Note: the PDK is modified. The flow below ran on IHP SG13G2 with a modified .lib file, in which the cells' delays, pin capacitances and power were randomly rescaled. The results are therefore not those of the original IHP SG13G2. The other PDK files (.lef, .gds, wire RC) are unchanged.

## config.mk

```make
export PLATFORM = ihp-sg13g2
export DESIGN_NAME = prog_loader
export DESIGN_NICKNAME = d
export VERILOG_FILES = /design/src/rtl/prog_loader_pkg.sv /design/src/rtl/prog_word_asm.sv /design/src/rtl/prog_loader.sv
export SDC_FILE = /design/constraint.sdc
export NUM_CORES = 1
export LEC_CHECK = 0
export BUFFER_PORTS_ARGS = -buffer_cell sg13g2_buf_2
export CAP_MARGIN = 20
export CORE_MARGIN = 20
export CORE_UTILIZATION = 49
export CTS_CLUSTER_SIZE = 7
export DETAILED_ROUTE_END_ITERATION = 16
export LIB_FILES = /design/modified/sg13g2_stdcell_typ_1p20V_25C.lib
export PLACE_DENSITY = 0.7
export SYNTH_ARGS = -nofsm -noshare
export SYNTH_HDL_FRONTEND = slang
export SYNTH_SLANG_ARGS = --single-unit
```

## constraint.sdc

```tcl
create_clock -name clk -period 4 [get_ports clk]
set_input_delay 0.2 -clock clk [delete_from_list [all_inputs] [get_ports clk]]
set_output_delay 0.2 -clock clk [all_outputs]
set_load 0.02 [all_outputs]
```

## src/rtl/prog_loader_pkg.sv

```systemverilog
// Shared types and constants for the program loader.
package prog_loader_pkg;

    localparam int unsigned LEN_BYTES = 2;

    typedef enum logic [2:0] {
        ST_IDLE   = 3'd0,
        ST_LEN_HI = 3'd1,
        ST_LEN_LO = 3'd2,
        ST_DATA   = 3'd3,
        ST_WRITE  = 3'd4,
        ST_ERR    = 3'd5
    } state_e;

endpackage

```

## src/rtl/prog_word_asm.sv

```systemverilog
// Byte-to-word assembler: shifts bytes MSB-first and flags the last byte of each word.
module prog_word_asm
    import prog_loader_pkg::*;
#(
    parameter int unsigned DATA_WIDTH = 16
) (
    input  logic                  clk,
    input  logic                  rst,
    input  logic                  clr,
    input  logic                  shift,
    input  logic [7:0]            byte_in,
    output logic [DATA_WIDTH-1:0] word_c,
    output logic                  word_complete_c
);

    localparam int unsigned BYTES = DATA_WIDTH / 8;
    localparam int unsigned CW    = (BYTES > 1) ? $clog2(BYTES) : 1;

    logic [DATA_WIDTH-1:0] word_q;
    logic [CW-1:0]         cnt;

    // Word as it stands once the incoming byte lands in the low lane.
    assign word_c          = DATA_WIDTH'({word_q, byte_in});
    assign word_complete_c = shift && (cnt == CW'(BYTES - 1));

    always_ff @(posedge clk or posedge rst) begin
        if (rst) begin
            word_q <= '0;
            cnt    <= '0;
        end else if (clr) begin
            word_q <= '0;
            cnt    <= '0;
        end else if (shift) begin
            word_q <= word_c;
            cnt    <= word_complete_c ? '0 : cnt + CW'(1);
        end
    end

endmodule

```

## src/rtl/prog_loader.sv

```systemverilog
// Loads a length-prefixed byte stream into program memory while holding the CPU in reset.
module prog_loader
    import prog_loader_pkg::*;
#(
    parameter int unsigned ADDR_WIDTH = 8,
    parameter int unsigned DATA_WIDTH = 16
) (
    input  logic                  clk,
    input  logic                  rst,
    input  logic                  start,
    input  logic [7:0]            in_data,
    input  logic                  in_valid,
    output logic                  in_ready,
    output logic                  we,
    output logic [ADDR_WIDTH-1:0] wa,
    output logic [DATA_WIDTH-1:0] wd,
    output logic                  cpu_hold,
    output logic                  busy,
    output logic                  done,
    output logic                  err
);

    generate
        if ((DATA_WIDTH == 0) || ((DATA_WIDTH % 8) != 0)) begin : g_bad_width
            $error("prog_loader: DATA_WIDTH must be a non-zero multiple of 8");
        end
    endgenerate

    localparam int unsigned MAX_WORDS = 1 << ADDR_WIDTH;

    state_e                state;
    logic [15:0]           len;
    logic [ADDR_WIDTH:0]   remaining;
    logic [ADDR_WIDTH-1:0] addr;

    logic                  xfer_c;
    logic                  start_ok_c;
    logic                  asm_shift_c;
    logic [15:0]           len_c;
    logic                  len_ok_c;
    logic [DATA_WIDTH-1:0] word_c;
    logic                  word_complete_c;

    assign xfer_c      = in_valid & in_ready;
    assign start_ok_c  = start && ((state == ST_IDLE) || (state == ST_ERR));
    assign asm_shift_c = xfer_c && (state == ST_DATA);

    // Full 16-bit length once the low byte arrives; checked at full width.
    assign len_c    = {len[15:8], in_data};
    assign len_ok_c = (len_c != 16'd0) && (32'(len_c) <= MAX_WORDS);

    prog_word_asm #(
        .DATA_WIDTH (DATA_WIDTH)
    ) u_asm (
        .clk             (clk),
        .rst             (rst),
        .clr             (start_ok_c),
        .shift           (asm_shift_c),
        .byte_in         (in_data),
        .word_c          (word_c),
        .word_complete_c (word_complete_c)
    );

    always_ff @(posedge clk or posedge rst) begin
        if (rst) begin
            state     <= ST_IDLE;
            len       <= '0;
            remaining <= '0;
            addr      <= '0;
            in_ready  <= 1'b0;
            we        <= 1'b0;
            wa        <= '0;
            wd        <= '0;
            cpu_hold  <= 1'b0;
            busy      <= 1'b0;
            done      <= 1'b0;
            err       <= 1'b0;
        end else begin
            we   <= 1'b0;
            done <= 1'b0;
            case (state)
                ST_IDLE, ST_ERR: begin
                    if (start) begin
                        state     <= ST_LEN_HI;
                        err       <= 1'b0;
                        addr      <= '0;
                        len       <= '0;
                        remaining <= '0;
                        in_ready  <= 1'b1;
                        busy      <= 1'b1;
                        cpu_hold  <= 1'b1;
                    end
                end
                ST_LEN_HI: begin
                    if (xfer_c) begin
                        len   <= {in_data, len[7:0]};
                        state <= ST_LEN_LO;
                    end
                end
                ST_LEN_LO: begin
                    if (xfer_c) begin
                        len <= len_c;
                        if (len_ok_c) begin
                            remaining <= (ADDR_WIDTH + 1)'(len_c);
                            state     <= ST_DATA;
                        end else begin
                            state    <= ST_ERR;
                            err      <= 1'b1;
                            in_ready <= 1'b0;
                            busy     <= 1'b0;
                        end
                    end
                end
                ST_DATA: begin
                    if (xfer_c && word_complete_c) begin
                        state    <= ST_WRITE;
                        we       <= 1'b1;
                        wa       <= addr;
                        wd       <= word_c;
                        in_ready <= 1'b0;
                    end
                end
                ST_WRITE: begin
                    addr      <= addr + ADDR_WIDTH'(1);
                    remaining <= remaining - (ADDR_WIDTH + 1)'(1);
                    if (remaining == (ADDR_WIDTH + 1)'(1)) begin
                        state    <= ST_IDLE;
                        done     <= 1'b1;
                        busy     <= 1'b0;
                        cpu_hold <= 1'b0;
                    end else begin
                        state    <= ST_DATA;
                        in_ready <= 1'b1;
                    end
                end
                default: begin
                    state    <= ST_IDLE;
                    in_ready <= 1'b0;
                    busy     <= 1'b0;
                    cpu_hold <= err;
                end
            endcase
        end
    end

endmodule
```

## ihp-sg13g2_excerpts/config.mk

```make
# Excerpt of ihp-sg13g2/config.mk
# The design's config.mk overrides what is set with ?=.
export DONT_USE_CELLS += \
sg13g2_lgcp_1 \
sg13g2_sighold \
sg13g2_slgcp_1 \
sg13g2_dfrbp_2
export CORE_MARGIN ?= 17.5
export PLACE_DENSITY ?= 0.65
export MIN_ROUTING_LAYER    ?= Metal2
export MAX_ROUTING_LAYER    ?= Metal5
```

## ihp-sg13g2_excerpts/tech.lef

```lef
# Excerpt of ihp-sg13g2/lef/sg13g2_tech.lef
LAYER Metal1
  TYPE ROUTING ;
  DIRECTION HORIZONTAL ;
  PITCH 0.42 ;
  WIDTH 0.16 ;
END Metal1
LAYER Metal2
  TYPE ROUTING ;
  DIRECTION VERTICAL ;
  PITCH 0.48 ;
  WIDTH 0.20 ;
END Metal2
LAYER Metal3
  TYPE ROUTING ;
  DIRECTION HORIZONTAL ;
  PITCH 0.42 ;
  WIDTH 0.20 ;
END Metal3
LAYER Metal4
  TYPE ROUTING ;
  DIRECTION VERTICAL ;
  PITCH 0.48 ;
  WIDTH 0.20 ;
END Metal4
LAYER Metal5
  TYPE ROUTING ;
  DIRECTION HORIZONTAL ;
  PITCH 0.42 ;
  WIDTH 0.20 ;
END Metal5
# Excerpt of ihp-sg13g2/lef/sg13g2_stdcell.lef
SITE CoreSite
  CLASS CORE ;
  SIZE 0.48 BY 3.78 ;
END CoreSite
```

## ihp-sg13g2_excerpts/setRC.tcl

```tcl
# Excerpt of ihp-sg13g2/setRC.tcl
# kohm/um and pF/um, for estimates until the routed wires are extracted.
set_layer_rc -layer Metal2 -resistance 2.53519E-03 -capacitance 1.69121E-04
set_layer_rc -layer Metal3 -resistance 1.54329E-03 -capacitance 1.82832E-04
set_layer_rc -layer Metal4 -resistance 6.31424E-04 -capacitance 1.66454E-04
set_layer_rc -layer Metal5 -resistance 6.84051E-04 -capacitance 8.57431E-05
set_wire_rc -signal -resistance 2.07259E-03 -capacitance 1.73072E-04
set_wire_rc -clock -resistance 2.48603E-03 -capacitance 1.44812E-04
```

## ihp-sg13g2_excerpts/modified/cells.lib

```liberty
/* modified .lib: these are not the original PDK's values */
/* An excerpt, not the whole library; the values are the modified ones that the flow read. It holds,
   for a selection of cell families, the type with the most instances after synthesis (run 1). It
   also covers part of the worst setup path after synthesis (run 1). Delay tables are given for some
   arcs of that path, cut to the rows and columns near its slews and loads. Of an arc's conditions,
   only those that set its delay on the path are kept. The other tables are samples, cut to their
   first index points. Other cells, attributes and tables are omitted. */
/* /design/modified/sg13g2_stdcell_typ_1p20V_25C.lib (modified) */
library (sg13g2_stdcell_typ_1p20V_25C) {
  delay_model : table_lookup;
  capacitive_load_unit (1,pf);
  leakage_power_unit : "1pW";
  time_unit : "1ns";
  voltage_unit : "1V";
  nom_voltage : 1.2;
  power_lut_template (POWER_7x7ds1) {
    variable_1 : input_transition_time;
    variable_2 : total_output_net_capacitance;
  }
  lu_table_template (TIMING_DELAY_7x7ds1) {
    variable_1 : input_net_transition;
    variable_2 : total_output_net_capacitance;
  }
  power_lut_template (passive_POWER_7x1ds1) {
    variable_1 : input_transition_time;
  }
  cell (sg13g2_a21oi_1) {
    area : 9.072;
    cell_leakage_power : 129.359;
    pin (Y) {
      direction : "output";
      function : "!((A1*A2)+B1)";
      timing () {
        related_pin : "A1";
        timing_sense : negative_unate;
        timing_type : combinational;
        cell_rise (TIMING_DELAY_7x7ds1) {
          index_1 ("0.0186, 0.0966");
          index_2 ("0.001, 0.0234");
          values ( \
            "0.0666125, 0.253758", \
            "0.10316, 0.29985" \
          );
        }
      }
    }
    pin (A1) {
      direction : "input";
      capacitance : 0.002381;
    }
    pin (A2) {
      direction : "input";
      capacitance : 0.0024091;
    }
    pin (B1) {
      direction : "input";
      capacitance : 0.00227385;
    }
  }
  cell (sg13g2_and2_1) {
    area : 9.072;
    cell_leakage_power : 81.1899;
    pin (X) {
      direction : "output";
      function : "(A*B)";
      timing () {
        related_pin : "A";
        timing_sense : positive_unate;
        timing_type : combinational;
        cell_rise (TIMING_DELAY_7x7ds1) {
          index_1 ("0.0186, 0.0966, 0.174");
          index_2 ("0.001, 0.0234, 0.039");
          values ( \
            "0.0928165, 0.189115, 0.250299", \
            "0.137882, 0.235543, 0.296621", \
            "0.167455, 0.266273, 0.327667" \
          );
        }
      }
    }
    pin (A) {
      direction : "input";
      capacitance : 0.00183064;
    }
    pin (B) {
      direction : "input";
      capacitance : 0.00182601;
    }
  }
  cell (sg13g2_buf_1) {
    area : 7.2576;
    cell_leakage_power : 135.69;
    pin (X) {
      direction : "output";
      function : "A";
    }
    pin (A) {
      direction : "input";
      capacitance : 0.00228602;
    }
  }
  cell (sg13g2_buf_8) {
    area : 23.5872;
    pin (X) {
      direction : "output";
      function : "A";
      timing () {
        related_pin : "A";
        timing_sense : positive_unate;
        timing_type : combinational;
        cell_rise (TIMING_DELAY_7x7ds1) {
          index_1 ("0.0186, 0.0966");
          index_2 ("0.001, 0.1872");
          values ( \
            "0.0564291, 0.129998", \
            "0.0946153, 0.169372" \
          );
        }
      }
    }
    pin (A) {
      direction : "input";
      capacitance : 0.00865144;
    }
  }
  cell (sg13g2_dfrbpq_1) {
    area : 48.9888;
    cell_leakage_power : 536.042;
    pin (Q) {
      direction : "output";
      function : "IQ";
      timing () {
        related_pin : "CLK";
        timing_sense : non_unate;
        timing_type : rising_edge;
        cell_rise (TIMING_DELAY_7x7ds1) {
          index_1 ("0.0186, 0.0966");
          index_2 ("0.0234, 0.039");
          values ( \
            "0.243712, 0.291359", \
            "0.285672, 0.333447" \
          );
        }
      }
    }
    pin (CLK) {
      direction : "input";
      capacitance : 0.00204956;
      internal_power () {
        rise_power (passive_POWER_7x1ds1) {
          index_1 ("0.0186, 0.0966");
          values ( \
            "0.00950025, 0.00916803" \
          );
        }
      }
    }
    pin (D) {
      direction : "input";
      capacitance : 0.00105052;
    }
    pin (RESET_B) {
      direction : "input";
      capacitance : 0.00376413;
    }
    ff (IQ,IQN) {
      clear : "RESET_B'";
      clocked_on : "CLK";
      next_state : "D";
    }
  }
  cell (sg13g2_inv_1) {
    area : 5.4432;
    cell_leakage_power : 57.3329;
    pin (Y) {
      direction : "output";
      function : "!(A)";
    }
    pin (A) {
      direction : "input";
      capacitance : 0.00255203;
    }
  }
  cell (sg13g2_inv_4) {
    area : 10.8864;
    pin (Y) {
      direction : "output";
      function : "!(A)";
      timing () {
        related_pin : "A";
        timing_sense : negative_unate;
        timing_type : combinational;
        cell_rise (TIMING_DELAY_7x7ds1) {
          index_1 ("0.0966, 0.174");
          index_2 ("0.001, 0.0936");
          values ( \
            "0.0366579, 0.149652", \
            "0.0448057, 0.189201" \
          );
        }
      }
    }
    pin (A) {
      direction : "input";
      capacitance : 0.00998678;
    }
  }
  cell (sg13g2_mux2_1) {
    area : 18.144;
    cell_leakage_power : 160.12;
    pin (X) {
      direction : "output";
      function : "(!S*A0)+(S*A1)";
      timing () {
        related_pin : "S";
        timing_sense : negative_unate;
        timing_type : combinational;
        when : "(A0 * !A1)";
        cell_fall (TIMING_DELAY_7x7ds1) {
          index_1 ("0.0186, 0.0966");
          index_2 ("0.001, 0.0234, 0.039");
          values ( \
            "0.144151, 0.212871, 0.250443", \
            "0.178872, 0.247517, 0.285216" \
          );
        }
      }
      internal_power () {
        related_pin : "S";
        rise_power (POWER_7x7ds1) {
          index_1 ("0.0186, 0.0966, 0.174");
          index_2 ("0.001, 0.0234");
          values ( \
            "0.00943984, 0.00983566", \
            "0.00934485, 0.0097206", \
            "0.0093124, 0.00961452" \
          );
        }
      }
    }
    pin (A0) {
      direction : "input";
      capacitance : 0.00228005;
    }
    pin (A1) {
      direction : "input";
      capacitance : 0.00236538;
    }
    pin (S) {
      direction : "input";
      capacitance : 0.00414125;
    }
  }
  cell (sg13g2_nand2_1) {
    area : 7.2576;
    cell_leakage_power : 49.5598;
    pin (Y) {
      direction : "output";
      function : "!(A*B)";
    }
    pin (A) {
      direction : "input";
      capacitance : 0.00279935;
    }
    pin (B) {
      direction : "input";
      capacitance : 0.00288878;
    }
  }
  cell (sg13g2_nand2_2) {
    area : 10.8864;
    pin (Y) {
      direction : "output";
      function : "!(A*B)";
      timing () {
        related_pin : "B";
        timing_sense : negative_unate;
        timing_type : combinational;
        cell_fall (TIMING_DELAY_7x7ds1) {
          index_1 ("0.0186, 0.0966");
          index_2 ("0.001, 0.0468");
          values ( \
            "0.0425955, 0.169145", \
            "0.0728415, 0.216094" \
          );
        }
      }
    }
    pin (A) {
      direction : "input";
      capacitance : 0.00542387;
    }
    pin (B) {
      direction : "input";
      capacitance : 0.00554174;
    }
  }
  cell (sg13g2_nor2_1) {
    area : 7.2576;
    cell_leakage_power : 81.265;
    pin (Y) {
      direction : "output";
      function : "!(A+B)";
    }
    pin (A) {
      direction : "input";
      capacitance : 0.00237173;
    }
    pin (B) {
      direction : "input";
      capacitance : 0.00227687;
    }
  }
  cell (sg13g2_nor3_2) {
    area : 16.3296;
    pin (Y) {
      direction : "output";
      function : "!(A+B+C)";
      timing () {
        related_pin : "C";
        timing_sense : negative_unate;
        timing_type : combinational;
        cell_rise (TIMING_DELAY_7x7ds1) {
          index_1 ("0.0966, 0.174");
          index_2 ("0.001, 0.0468, 0.078");
          values ( \
            "0.100119, 0.407288, 0.605936", \
            "0.120659, 0.451365, 0.649931" \
          );
        }
      }
    }
    pin (A) {
      direction : "input";
      capacitance : 0.00449256;
    }
    pin (B) {
      direction : "input";
      capacitance : 0.0044864;
    }
    pin (C) {
      direction : "input";
      capacitance : 0.00434604;
    }
  }
  cell (sg13g2_o21ai_1) {
    area : 9.072;
    cell_leakage_power : 112.71;
    pin (Y) {
      direction : "output";
      function : "!((A1+A2)*B1)";
      timing () {
        related_pin : "A1";
        timing_sense : negative_unate;
        timing_type : combinational;
        cell_rise (TIMING_DELAY_7x7ds1) {
          index_1 ("0.0186, 0.0966, 0.174");
          index_2 ("0.001, 0.0234, 0.039");
          values ( \
            "0.100931, 0.337677, 0.499786", \
            "0.143976, 0.386608, 0.549145", \
            "0.171965, 0.428485, 0.591616" \
          );
        }
      }
      internal_power () {
        related_pin : "B1";
        rise_power (POWER_7x7ds1) {
          index_1 ("0.0186, 0.0966");
          index_2 ("0.001, 0.0234, 0.039");
          values ( \
            "0.0012946, 0.00168719, 0.00168136", \
            "0.00117737, 0.00150676, 0.00153655" \
          );
        }
      }
    }
    pin (A1) {
      direction : "input";
      capacitance : 0.00300068;
    }
    pin (A2) {
      direction : "input";
      capacitance : 0.00297313;
    }
    pin (B1) {
      direction : "input";
      capacitance : 0.00285657;
    }
  }
  cell (sg13g2_or4_1) {
    area : 14.5152;
    cell_leakage_power : 73.2243;
    pin (X) {
      direction : "output";
      function : "(A+B+C+D)";
      timing () {
        related_pin : "A";
        timing_sense : positive_unate;
        timing_type : combinational;
        cell_rise (TIMING_DELAY_7x7ds1) {
          index_1 ("0.0186, 0.0966, 0.174");
          index_2 ("0.001, 0.0234, 0.039");
          values ( \
            "0.0898415, 0.182464, 0.24123", \
            "0.147138, 0.239557, 0.298343", \
            "0.186731, 0.280792, 0.339364" \
          );
        }
      }
    }
    pin (A) {
      direction : "input";
      capacitance : 0.00253609;
    }
    pin (B) {
      direction : "input";
      capacitance : 0.00244721;
    }
    pin (C) {
      direction : "input";
      capacitance : 0.0024151;
    }
    pin (D) {
      direction : "input";
      capacitance : 0.00233464;
    }
  }
  cell (sg13g2_xnor2_1) {
    area : 14.5152;
    cell_leakage_power : 126.599;
    pin (Y) {
      direction : "output";
      function : "!(A^B)";
      timing () {
        related_pin : "A";
        timing_sense : non_unate;
        timing_type : combinational;
        cell_rise (TIMING_DELAY_7x7ds1) {
          index_1 ("0.0186, 0.0966, 0.174");
          index_2 ("0.001, 0.0234");
          values ( \
            "0.0750666, 0.257253", \
            "0.113074, 0.301645", \
            "0.136685, 0.339986" \
          );
        }
      }
    }
    pin (A) {
      direction : "input";
      capacitance : 0.00511583;
    }
    pin (B) {
      direction : "input";
      capacitance : 0.00463036;
    }
  }
}
```

(results with the modified .lib)
Word level (Yosys, flattened, before mapping)

Index checks and enable logic that the tools add are counted.

$add $sub $neg: 3
Multipliers: 0
Divide/modulo/power cells: 0
Magnitude comparators: 1
Eq/ne operators: 14
Shifts and indexed selects: 0
Mux-type cells: 39
Bitwise gates (word level): 5
Reductions and logical operators: 25

Operators by type and width:

| operator                                             | number |
|---|---|
| case mux 16 bit (3 select lines)                     | 1 |
| two-way mux 16 bit                                   | 2 |
| two-way mux 8 bit                                    | 4 |
| two-way mux 9 bit                                    | 3 |
| case mux 9 bit (3 select lines)                      | 1 |
| <= comparator 16 x 9 -> 1 bit, second input constant | 1 |
| two-way mux 1 bit                                    | 16 |
| case mux 8 bit (2 select lines)                      | 1 |
| AND reduction 4 bit                                  | 4 |
| nonzero test 16 bit                                  | 1 |
| two-way mux 3 bit                                    | 5 |
| case mux 3 bit (5 select lines)                      | 1 |
| inequality test 2 bit, second input constant         | 7 |
| equality test 9 x 1 -> 1 bit, second input constant  | 1 |
| subtractor 9 x 1 -> 9 bit, second input constant     | 1 |
| adder 8 x 1 -> 8 bit, second input constant          | 1 |
| nonzero test 2 bit                                   | 4 |
| equality test 3 x 2 -> 1 bit, second input constant  | 2 |
| equality test 3 bit, second input constant           | 2 |
| AND reduction 6 bit                                  | 1 |
| logical AND 1 bit                                    | 5 |
| case mux 1 bit (5 select lines)                      | 1 |
| AND reduction 5 bit                                  | 1 |
| NOT 1 bit                                            | 4 |
| 15 further kinds                                     | 17 |

Register bits after elaboration: 67
Bits in latches: 0
Bits in writable memories: 0
Memory bits (read-only): 0
Input bits: 12
Word-level logic and storage cells: 101
Memories: 0

Longest topological paths before layout

Gate-level depths: netlist (run 1).

Word-level depth: 6
Gate-level depth with buffers: 8

Cells and area by module

A second synthesis (run 1) with hierarchy kept.

Cell total of the unflattened synthesis: 329
Area, all modules: 5916.4 um2

By module, submodules not included:

| module        | times used | cells each | area each (um2) |
|---|---|---|---|
| prog_loader   | 1          | 283        | 5128.9 |
| prog_word_asm | 1          | 46         | 787.4 |

Least setup slack after synthesis (run 1)

No wires, ideal clock.

Path type: register to register
Start: reg in_ready
End: reg wa[0]
Arrival: 1.193 ns
Path slack: 2.673 ns
Stages on the path, launching flop included: 8
Buffers on the path: 2
Period minus slack after synthesis: 1.327 ns
Cells stage by stage: dfrbpq_1 nand2_1 nor3_2 buf_4 nand2_2 inv_4 buf_8 mux2_1

Word-level cells in the longest chain between the ends: 5

Ends and longest elaborated chain:

| item                            | RTL line            | RTL |
|---|---|---|
| start, declared                 | prog_loader.sv:13   | `output logic in_ready,` |
| start signal, assigned          | prog_loader.sv:70   | `in_ready <= 1'b0;` |
| start signal, assigned          | prog_loader.sv:89   | `in_ready <= 1'b1;` |
| start signal, assigned          | prog_loader.sv:109  | `in_ready <= 1'b0;` |
| bitwise AND 1 bit *             | prog_loader.sv:44   | `assign xfer_c = in_valid & in_ready;` |
| logical AND 1 bit               | prog_loader.sv:46   | `assign asm_shift_c = xfer_c && (state == ST_DATA);` |
| logical AND 1 bit               | prog_word_asm.sv:24 | `assign word_complete_c = shift && (cnt == CW'(BYTES - 1));` |
| logical AND 1 bit *             | prog_loader.sv:115  | `if (xfer_c && word_complete_c) begin` |
| AND reduction 2 bit (no line) * | n/a                 |  |
| end signal, assigned            | prog_loader.sv:118  | `wa <= addr;` |
| end, declared                   | prog_loader.sv:15   | `output logic [ADDR_WIDTH-1:0] wa,` |

Mark *: on every way between the ends. The rest lies on a longest branch, timed or not.
A chain may end at the register's enable or synchronous reset.

Worst setup path after layout (run 1)

Start: reg state[2]
End: reg remaining[4]

Word-level cells in the longest chain between the ends: 4

Ends and longest elaborated chain:

| item                                                                         | RTL line           | RTL |
|---|---|---|
| start, declared                                                              | prog_loader.sv:31  | `state_e state;` |
| start signal, assigned                                                       | prog_loader.sv:66  | `state <= ST_IDLE;` |
| start signal, assigned                                                       | prog_loader.sv:84  | `state <= ST_LEN_HI;` |
| start signal, assigned                                                       | prog_loader.sv:97  | `state <= ST_LEN_LO;` |
| equality test 3 bit / zero test 3 bit (equally long branches)                | prog_loader.sv:81  | `case (state)` |
| OR reduction 2 bit                                                           | prog_loader.sv:81  |  |
| inequality test 2 bit (no line) / nonzero test 3 bit (equally long branches) | n/a                |  |
| AND reduction 4 bit (no line)                                                | n/a                |  |
| end signal, assigned                                                         | prog_loader.sv:104 | `remaining <= (ADDR_WIDTH + 1)'(len_c);` |
| end signal, assigned                                                         | prog_loader.sv:125 | `remaining <= remaining - (ADDR_WIDTH + 1)'(1);` |
| end, declared                                                                | prog_loader.sv:33  | `logic [ADDR_WIDTH:0] remaining;` |

Several ways; a longest one is shown, not always the timed one.

Use of the excerpt's cells after synthesis (run 1)

Cells by type:

| cell type        | number | area of all instances (um2) |
|---|---|---|
| dfrbpq_1         | 67     | 3282.2 |
| mux2_1           | 34     | 616.9 |
| nand2_1          | 32     | 232.2 |
| nor2_1           | 29     | 210.5 |
| o21ai_1          | 26     | 235.9 |
| a21oi_1          | 19     | 172.4 |
| inv_1            | 17     | 92.5 |
| and2_1           | 13     | 117.9 |
| xnor2_1          | 6      | 87.1 |
| buf_1            | 6      | 43.5 |
| buf_8            | 2      | 47.2 |
| nor3_2           | 2      | 32.7 |
| or4_1            | 2      | 29.0 |
| nand2_2          | 2      | 21.8 |
| inv_4            | 1      | 10.9 |
| other types (22) | 90     | 1015.6 |
| total            | 348    | 6248.3 |

Worst setup path after synthesis (run 1), arc by arc

No wires, ideal clock.

Path type: register to register
Launch clock arrival: 0.0000 ns

Arcs:

| cell type | timing arc | edge in and out | input transition (ns) | fanout | load capacitance (pF) | cell delay (ns) | output arrival (ns) |
|---|---|---|---|---|---|---|---|
| dfrbpq_1  | CLK -> Q   | rise -> rise    | 0.0000                | 5      | 0.0308                | 0.2564          | 0.2564 |
| nand2_1   | B -> Y     | rise -> fall    | 0.1461                | 6      | 0.0187                | 0.2041          | 0.4605 |
| nor3_2    | C -> Y     | fall -> rise    | 0.1606                | 1      | 0.0039                | 0.1378          | 0.5983 |
| buf_4     | A -> X     | rise -> rise    | 0.1197                | 10     | 0.0344                | 0.1509          | 0.7491 |
| nand2_2   | B -> Y     | rise -> fall    | 0.0549                | 6      | 0.0258                | 0.1294          | 0.8785 |
| inv_4     | A -> Y     | fall -> rise    | 0.1196                | 5      | 0.0255                | 0.0715          | 0.9500 |
| buf_8     | A -> X     | rise -> rise    | 0.0588                | 10     | 0.0387                | 0.0911          | 1.0411 |
| mux2_1    | S -> X     | rise -> fall    | 0.0346                | 1      | 0.0011                | 0.1514          | 1.1925 |

Arrival: 1.1925 ns
Required time: 3.8656 ns
Path slack: 2.6730 ns

(results with the modified .lib)
==> impl_metrics.env, run 1 <==
export IMPL_status="finished with violations"
export IMPL_violations="max-fanout violations"
export IMPL_wl_metal3_um=5398
export IMPL_start_util=0.5075
export IMPL_fin_crit_sh=0.4597
export IMPL_hold_path_class="in2reg"
export IMPL_r2r_end="remaining[4]"
export IMPL_tap_cells=0
export IMPL_cts_tree="done"
export IMPL_place_gp_congestion=0.4918
export IMPL_start_kind="flop"
export IMPL_setup_violations=0
export IMPL_routedWlPerCell_um=26.17
export IMPL_critical_path_arrival_ns=2.01
export IMPL_fillers=664
export IMPL_critical_path_slowest_cell="a22oi_1"
export IMPL_synth_warnings=1
export IMPL_finClkSkew_ns=0.005055
export IMPL_cts_buffers=17
export IMPL_critical_path_buf_inv_count=2
export IMPL_synthCells=348
export IMPL_clockRootBuffer="buf_4"
export IMPL_rsz0062_at_grt="false"
export IMPL_ant_nets=0
export IMPL_ctsHoldBuffers=0
export IMPL_routed_wl_metal4_um=313
export IMPL_drv_cap=0
export IMPL_hold_path_startpoint="in_data[4]"
export IMPL_ys_seq_area_frac=0.5253
export IMPL_max_freq_mhz=543.9
export IMPL_tightest_slew_ns=0.7393
export IMPL_cts_setup_buffers=0
export IMPL_slew_headroom=0.7052
export IMPL_post_synth_cell_area_avg_um2=17.96
export IMPL_leakage_uw=0.3586
export IMPL_cts_buffer_depth=2
export IMPL_crit_type="reg2reg"
export IMPL_antenna_found_initial=0
export IMPL_grt_pass1_vias=2839
export IMPL_min_to="wd[4]"
export IMPL_drt_iter0_drc=187
export IMPL_clock_sinks=67
export IMPL_diodes=0
export IMPL_dp_cells=402
export IMPL_worst_r2r_setup_slack_ns=2.16
export IMPL_drt_pass1_iterations=4
export IMPL_rows=29
export IMPL_viasPerCell=6.407
export IMPL_finalNonFillerCells=432
export IMPL_drc=0
export IMPL_worstPathCellList="buf_1 -> buf_1 -> and2_1 -> a22oi_1 -> a22oi_1 -> nand2_2 -> o21ai_1"
export IMPL_hold_depth=2
export IMPL_grt_max_degree=17
export IMPL_finalWirelength_um=11300
export IMPL_cts_resized=0
export IMPL_rr_startpoint="state[2]"
export IMPL_grt_pass1_wl_um=18300
export IMPL_wl_metal2_um=5592
export IMPL_crit_required_ns=4.17
export IMPL_synth_nets=360
export IMPL_port_buffers=41
export IMPL_fin_nets=433
export IMPL_fp_dieH_um=152.9
export IMPL_reg2regPathDepth=7
export IMPL_crit_path_end_kind="flop"
export IMPL_grtUsageTotal=0.06861
export IMPL_gr_total_overflow=0
export IMPL_max_stage_delay_ns=0.27
export IMPL_dieWidth_um=152.9
export IMPL_area_growth_syn_to_layout_pct=14.26
export IMPL_finalHoldViolations=0
export IMPL_path_clk_slew_ns=0.03
export IMPL_htree_levels=4
export IMPL_path_delay_family="compound AO/OA/AOI/OAI gates"
export IMPL_ir_drop_mv=1.567
export IMPL_synth_cell_types=37
export IMPL_setup_tns_ns=0
export IMPL_drive_above_1_share=0.1713
export IMPL_p_per_area_nw_per_um2=175.3
export IMPL_path_depth=7
export IMPL_clk_latency_ns=0.34
export IMPL_dieArea_um2=23390
export IMPL_finalMaxSlewViolations=0
export IMPL_ios=42
export IMPL_vias=2768
export IMPL_cp_max_fo=8
export IMPL_netlist_area_um2=6249
export IMPL_yosys_register_bits=67
export IMPL_place_hpwl_um=8676
export IMPL_fin_crit_ns=1.839
export IMPL_drv_fanout=1
export IMPL_core_area_um2=12310
export IMPL_synthFlopType="dfrbpq_1"
sequential cells by signal, summed over array words and instances (netlist names), 3 cells and up:
name,flops
wa,8
addr,8
remaining,9
len,8
u_asm.word_q,8
wd,16
state,3
cell usage in the layout (no fill, tap or decap), types with 2 or more instances in the layout:
cell type / count
a22oi_1: 12
a221oi_1: 6
o21ai_1: 26
buf_2: 41
and2_1: 13
nand4_1: 4
nand2b_1: 3
nand3b_1: 4
inv_1: 17
xnor2_1: 6
buf_1: 41
dfrbpq_1: 67
nand3_1: 13
nand2_2: 2
nor3_2: 2
buf_8: 16
nor2_2: 3
nor3_1: 18
nor4_2: 4
nor2b_1: 3
a21oi_1: 19
nand2_1: 32
mux2_1: 34
and3_1: 3
or2_1: 2
nor2_1: 29
or4_1: 2
per-stage QoR:
| stage | area (um^2) | total power [uW] | setup WS (ns) | hold WS [ns] | utilization |
|---|---|---|---|---|---|
| 6_report | 7140 | 1252 | 2.161 | 0.1129 | 0.5799 |
| 3_5_place_dp | 6653 | 802.7 | 2.223 | 0.3308 | 0.5404 |
| 5_1_grt | 7140 | 1294 | 2.012 | 0.09456 | 0.5799 |
| 3_3_place_gp | 6653 | 802.7 | 2.193 | 0.3282 | 0.5404 |
| 4_1_cts | 7140 | 1262 | 2.196 | 0.09832 | 0.5799 |
| 2_1_floorplan | 6249 | 790.8 | 2.524 | 0.3183 | - |
kinds of logic (layout without fill, tap and decap cells):
kind of cell	count (synthesis)	in the layout	synth area share
flops	67	67	0.5253
buf+inv	33	117	0.04385
xor+xnor	7	7	0.01626
simple gates	141	141	0.2082
compound gates	65	65	0.1045
mux	35	35	0.1019
layer usage:
| metal | global-route usage | part of all wire |
|---|---|---|
| Metal2 | 0.1647 | 0.49 |
| Metal3 | 0.1140 | 0.48 |
| Metal5 | 0 | 0 |
| Metal4 | 0.001754 | 0.028 |
synthesized netlist by cell type (2+ instances only):
library cell	count	share of area
and2_1	13	0.019
a221oi_1	6	0.014
nand2b_1	3	0.0044
or2_1	2	0.0029
nor3_2	2	0.0052
nand3b_1	4	0.0081
nand3_1	13	0.019
o21ai_1	26	0.038
and3_1	3	0.0061
nor4_2	4	0.014
nor2_1	29	0.034
buf_2	4	0.0058
nand2_2	2	0.0035
buf_1	6	0.0070
or4_1	2	0.0046
mux2_1	34	0.099
nor3_1	18	0.026
nor2b_1	3	0.0044
a21oi_1	19	0.028
nand2_1	32	0.037
nand4_1	4	0.0070
nor2_2	3	0.0052
dfrbpq_1	67	0.53
buf_8	2	0.0075
buf_4	3	0.0070
a22oi_1	12	0.021
inv_1	17	0.015
xnor2_1	6	0.014
worst max path at each step:
stage          slack (ns)     start           end
6_report             2.16  state[2]  remaining[4]
3_3_place_gp         2.19  state[2]  remaining[2]
2_1_floorplan        2.52       rst       addr[0]
5_1_grt              2.01  state[2]  remaining[1]
3_5_place_dp         2.22  state[2]  remaining[2]
4_1_cts              2.20  state[2]  remaining[1]
power breakdown:
part / switching (uW) / internal (uW)
Clock: 173 / 283
Combinational: 15.1 / 5.96
Sequential: 0 / 774
Total: 188 / 1060
worst register-to-register path, stage by stage, from the launching register on:
cell and delay [ns]:
dfrbpq_1 0.23, buf_1 0.17, buf_1 0.18, and2_1 0.17
a22oi_1 0.18, a22oi_1 0.27, nand2_2 0.26, o21ai_1 0.22
cell type report:
| class | instances | area (um^2) | area share |
|---|---|---|---|
| inverter | 18 | 103.4 | 0.01449 |
| multi-input combinational | 248 | 2693 | 0.3771 |
| clock buffer | 30 | 486.3 | 0.06811 |
| timing repair buffer | 69 | 575.2 | 0.08056 |
| sequential | 67 | 3282 | 0.4597 |
Note: power is estimated with default switching activity, not from simulation.
==> run 2, diff against run 1 <==
Settings changed: PLACE_DENSITY 0.7 to 0.73.
Clock period 4 ns to 1.5 ns, I/O delays scaled along.
(results with the modified .lib)
==> impl_metrics.env, run 2 (synthesized netlist as in run 1, its figures left out) <==
export IMPL_largest_register_ffs=16
export IMPL_layout_commonest_cell="dfrbpq_1"
export IMPL_cts_buffers=17
export IMPL_dieArea_um2=23390
export IMPL_dp_cells=431
export IMPL_ir_drop_mv=4.753
export IMPL_vias=3019
export IMPL_grtUsagemetal2=0.1727
export IMPL_fin_crit_ns=1.460
export IMPL_htree_levels=4
export IMPL_drt_pass1_iterations=4
export IMPL_hold_path_class="in2reg"
export IMPL_drive_above_1_share=0.2276
export IMPL_gr_usage_metal3=0.1210
export IMPL_worstPathCellList="nor4_2 -> nand3_1 -> buf_1 -> a22oi_1 -> buf_2 -> nand2_2 -> buf_8 -> o21ai_1"
export IMPL_grt_pass1_wl_um=19200
export IMPL_drv_fanout=1
export IMPL_finalNonFillerCells=479
export IMPL_setup_violations=0
export IMPL_power_frac_seq=0.619
export IMPL_critical_path_arrival_ns=1.64
export IMPL_rsz0062_at_grt="true"
export IMPL_clock_sinks=67
export IMPL_pwr_share_clk=0.361
export IMPL_power_frac_comb=0.020
export IMPL_cts_buffer_depth=2
export IMPL_fin_nets=480
export IMPL_start_util=0.5075
export IMPL_place_worst_setup_slack_ns=-0.02352
export IMPL_violations="max-fanout violations"
export IMPL_drc=0
export IMPL_path_delay_family="simple AND/OR/NAND/NOR gates"
export IMPL_core_area_um2=12310
export IMPL_dieWidth_um=152.9
export IMPL_grtUsageTotal=0.07195
export IMPL_fillers=639
export IMPL_ant_nets=0
export IMPL_grt_max_degree=17
export IMPL_place_hpwl_um=9042
export IMPL_crit_required_ns=1.68
export IMPL_clockRootBuffer="buf_4"
export IMPL_path_clk_slew_ns=0.03
export IMPL_crit_path_end_kind="flop"
export IMPL_place_gp_congestion=0.4914
export IMPL_fin_crit_sh=0.9732
export IMPL_power_switching_share=0.1475
export IMPL_critical_path_buf_inv_count=3
export IMPL_clk_latency_ns=0.33
export IMPL_routedWlPerCell_um=25.57
export IMPL_max_freq_mhz=685.0
export IMPL_diodes=0
export IMPL_grt_pass1_vias=3023
export IMPL_busiest_layer="Metal2"
export IMPL_cp_max_fo=7
export IMPL_port_buffers=41
export IMPL_layout_common_cells="dfrbpq_1 (65), buf_1 (62), buf_2 (54)"
export IMPL_viasPerCell=6.303
export IMPL_cts_tree="done"
export IMPL_totalPowerFinal_uw=3334
export IMPL_crit_type="reg2reg"
export IMPL_fp_dieH_um=152.9
export IMPL_whs_ns=0.01315
export IMPL_drt_iter0_drc=162
export IMPL_metal4_usage=0
export IMPL_status="finished with violations"
export IMPL_antenna_found_initial=0
export IMPL_p_int_uw=2842
export IMPL_start_kind="flop"
export IMPL_ios=42
export IMPL_p_per_area_nw_per_um2=431.7
export IMPL_tightest_slew_ns=0.2285
export IMPL_finalMaxSlewViolations=0
export IMPL_fin_ws_ns=0.04023
export IMPL_tap_cells=0
export IMPL_reg_top3="wd (16), remaining (9)"
export IMPL_area_growth_syn_to_layout_pct=23.61
export IMPL_finalWirelength_um=12250
export IMPL_finalHoldViolations=0
export IMPL_finClkSkew_ns=0.003571
export IMPL_critical_path_slowest_cell="nor4_2"
export IMPL_slew_headroom=0.9089
export IMPL_leakage_uw=0.3338
export IMPL_switchingPower_uw=491.9
export IMPL_rows=29
export IMPL_top_register="wd"
export IMPL_gr_total_overflow=0
export IMPL_drv_cap=0
export IMPL_max_stage_delay_ns=0.26
export IMPL_fin_util=0.6273
[run 2: cell count changes in the layout (fill, tap and decap cells not counted), moves of 3 or more]
cell           previous run  this run
buf_1                    41        62
buf_2                    41        54
buf_4                     1         4
buf_8                    16        21
dlygate4sd3_1             0         5
nor3_1                   18        14
nor3_2                    2         6
[run 2: worst reg2reg max path: cells and delay by family, from the launching register on]
kind | cells | stage delay, ns
flops | 1 | 0.21
compound gates | 2 | 0.25
buf+inv | 3 | 0.32
simple gates | 3 | 0.53
[run 2: power groups by stage]
stage / clock network [uW] / registers (uW) / logic (uW)
floorplan: 0 / 2090 / 22.8
global placement: 0 / 2080 / 58.4
detailed placement: 0 / 2080 / 59.5
CTS: 1240 / 2060 / 66.6
global route: 1300 / 2060 / 74.7
finish: 1200 / 2060 / 67.0
[run 2: area by class of cell]
type | instances | area, um^2 | area share
repair buffers | 116 | 1089 | 0.1409
flip-flops and latches | 67 | 3286 | 0.4254
inverters | 18 | 103.4 | 0.01339
multi-input cells | 248 | 2760 | 0.3573
clock buffers | 30 | 486.3 | 0.06296
[run 2: through the flow]
stage	TNS, ns	instance area [um^2]
after global routing	-0.5799	7724
final	0	7724
after global placement	0	6946
after detailed placement	-0.05006	6946
after floorplan	0	6249
after CTS	0	7528
[run 2: path summary, 6_finish.rpt]
kind | startpoint | end | slack (ns) | depth (start not counted)
worst max register to register | len[15] | remaining[6] | 0.04 | 8
max in group asynchronous | rst | u_asm.word_q[5] | 0.88 | 4
worst min register to register | wd[13] | wd[13] | 0.34 | 1
worst max-delay path | len[15] | remaining[6] | 0.04 | 8
min in group asynchronous | rst | addr[7] | 0.15 | 2
worst min-delay path | in_data[7] | wd[7] | 0.01 | 2
[run 2: routing by layer]
metal / wire, um / share of wire / vias up
Metal5: 68 / 0.0056 / -
Metal1: - / - / 1529
Metal3: 5648 / 0.46 / 97
Metal4: 584 / 0.048 / 4
Metal2: 5948 / 0.49 / 1389
[run 2: timing repair]
action	CTS	global route
resized for setup	0	21
pin swaps	0	21
hold buffers	5	0
hold endpoints to repair	7	0
endpoints found under the setup margin	6	50
setup buffers	1	12
==> run 3, diff against run 2 <==
Settings changed: CAP_MARGIN 20 to unset.
Clock period 1.5 ns to 1.31 ns, I/O delays scaled along.
(results with the modified .lib)
==> impl_metrics.env, run 3 (synthesized netlist as in run 1, its figures left out) <==
export IMPL_rsz0062_at_grt="true"
export IMPL_reg_top3="wd (16), remaining (9)"
export IMPL_p_per_area_nw_per_um2=463.6
export IMPL_slew_headroom=0.9097
export IMPL_start_util=0.5075
export IMPL_fin_util=0.6726
export IMPL_grt_max_degree=17
export IMPL_layout_commonest_cell="buf_1"
export IMPL_critical_path_arrival_ns=1.68
export IMPL_crit_required_ns=1.49
export IMPL_dieArea_um2=23390
export IMPL_crit_path_end_kind="flop"
export IMPL_htree_levels=4
export IMPL_drt_pass1_iterations=4
export IMPL_critical_path_slowest_cell="a221oi_1"
export IMPL_finClkSkew_ns=0.002608
export IMPL_clk_latency_ns=0.33
export IMPL_worstPathCellList="nor4_2 -> buf_2 -> buf_8 -> nand4_1 -> mux2_2 -> a221oi_1 -> o21ai_1"
export IMPL_viasPerCell=6.206
export IMPL_max_freq_mhz=668.9
export IMPL_cts_buffer_depth=2
export IMPL_fin_crit_ns=1.495
export IMPL_grtUsagemetal2=0.1873
export IMPL_grt_pass1_wl_um=20200
export IMPL_gr_total_overflow=0
export IMPL_place_gp_congestion=0.4991
export IMPL_cp_max_fo=7
export IMPL_clock_sinks=67
export IMPL_status="finished with violations"
export IMPL_violations="max-fanout violations, negative setup slack"
export IMPL_vias=3277
export IMPL_drv_cap=0
export IMPL_fin_nets=529
export IMPL_path_delay_family="compound AO/OA/AOI/OAI gates"
export IMPL_drive_above_1_share=0.2652
export IMPL_tap_cells=0
export IMPL_max_stage_delay_ns=0.25
export IMPL_busiest_layer="Metal2"
export IMPL_clockRootBuffer="buf_4"
export IMPL_finalMaxSlewViolations=0
export IMPL_fin_ws_ns=-0.1849
export IMPL_cts_tree="done"
export IMPL_fin_crit_sh=1.141
export IMPL_start_kind="flop"
export IMPL_fp_dieH_um=152.9
export IMPL_critical_path_buf_inv_count=2
export IMPL_rows=29
export IMPL_dieWidth_um=152.9
export IMPL_top_register="wd"
export IMPL_diodes=0
export IMPL_finalHoldViolations=0
export IMPL_hold_path_class="in2reg"
export IMPL_grt_pass1_vias=3172
export IMPL_crit_type="reg2reg"
export IMPL_drt_iter0_drc=248
export IMPL_ant_nets=0
export IMPL_core_area_um2=12310
export IMPL_place_hpwl_um=9443
export IMPL_gr_usage_metal3=0.1210
export IMPL_path_clk_slew_ns=0.03
export IMPL_antenna_found_initial=0
export IMPL_metal4_usage=0.002534
export IMPL_tightest_slew_ns=0.2264
export IMPL_setup_tns_ns=-2.846
export IMPL_totalPowerFinal_uw=3839
export IMPL_grtUsageTotal=0.07567
export IMPL_ir_drop_mv=9.067
export IMPL_layout_common_cells="buf_1 (96), buf_2 (64), dfrbpq_1 (63)"
export IMPL_leakage_uw=0.3160
export IMPL_routedWlPerCell_um=24.98
export IMPL_drc=0
export IMPL_setup_violations=46
export IMPL_drv_fanout=1
export IMPL_largest_register_ffs=16
export IMPL_ios=42
export IMPL_cts_buffers=17
export IMPL_port_buffers=41
export IMPL_place_worst_setup_slack_ns=-0.2275
export IMPL_finalWirelength_um=13190
export IMPL_whs_ns=0.03559
export IMPL_area_growth_syn_to_layout_pct=32.52
-- run 3: changes by cell type in the layout (fill, tap and decap cells not counted), sizes merged --
cell         change
buf             +53
dlygate4sd3      -4
-- run 3: timing repair --
item                       4_1_cts  5_1_grt
pin swaps                       16       28
resized for setup               20       44
setup endpoints to repair       53       62
hold endpoints to repair         2        0
hold buffers                     1        0
setup buffers                   15       16
-- run 3: worst min-delay path, cell delays in order --
cell,delay [ns]
buf_2,0.08
buf_1,0.08
mux2_1,0.11
-- run 3: stage by stage --
step	area, um^2	instances
final	8281	528
after global routing	8281	528
after floorplan	6254	348
after global placement	7205	467
after detailed placement	7205	467
after CTS	7909	513
-- run 3: path summary, 6_finish.rpt --
check | slack [ns] | cells after the start | endpoint | startpoint
hold / removal | 0.04 | 3 | wd[3] | in_data[3]
min in group asynchronous | 0.38 | 3 | wd[1] | rst
setup / recovery | -0.18 | 7 | remaining[7] | len[13]
hold reg to reg | 0.34 | 1 | wd[0] | wd[0]
max in group asynchronous | 0.45 | 5 | remaining[5] | rst
setup reg to reg | -0.18 | 7 | remaining[7] | len[13]
-- run 3: cell type report --
type	instances	area, um^2
Inverter	18	117.9
Fill cell	583	4032
Clock buffer	30	486.3
Sequential cell	67	3290
Multi-Input combinational cell	248	2792
Timing Repair Buffer	165	1595
-- run 3: layer usage --
metal	wire length, um	share of wire
Metal5	17	0.0013
Metal4	661	0.050
Metal2	6540	0.50
Metal3	5972	0.45
-- run 3: power breakdown --
group          internal [uW]  total [uW]  switching, uW
Sequential              2360        2360              0
Combinational           28.4        82.8           54.3
Clock                    865        1390            529
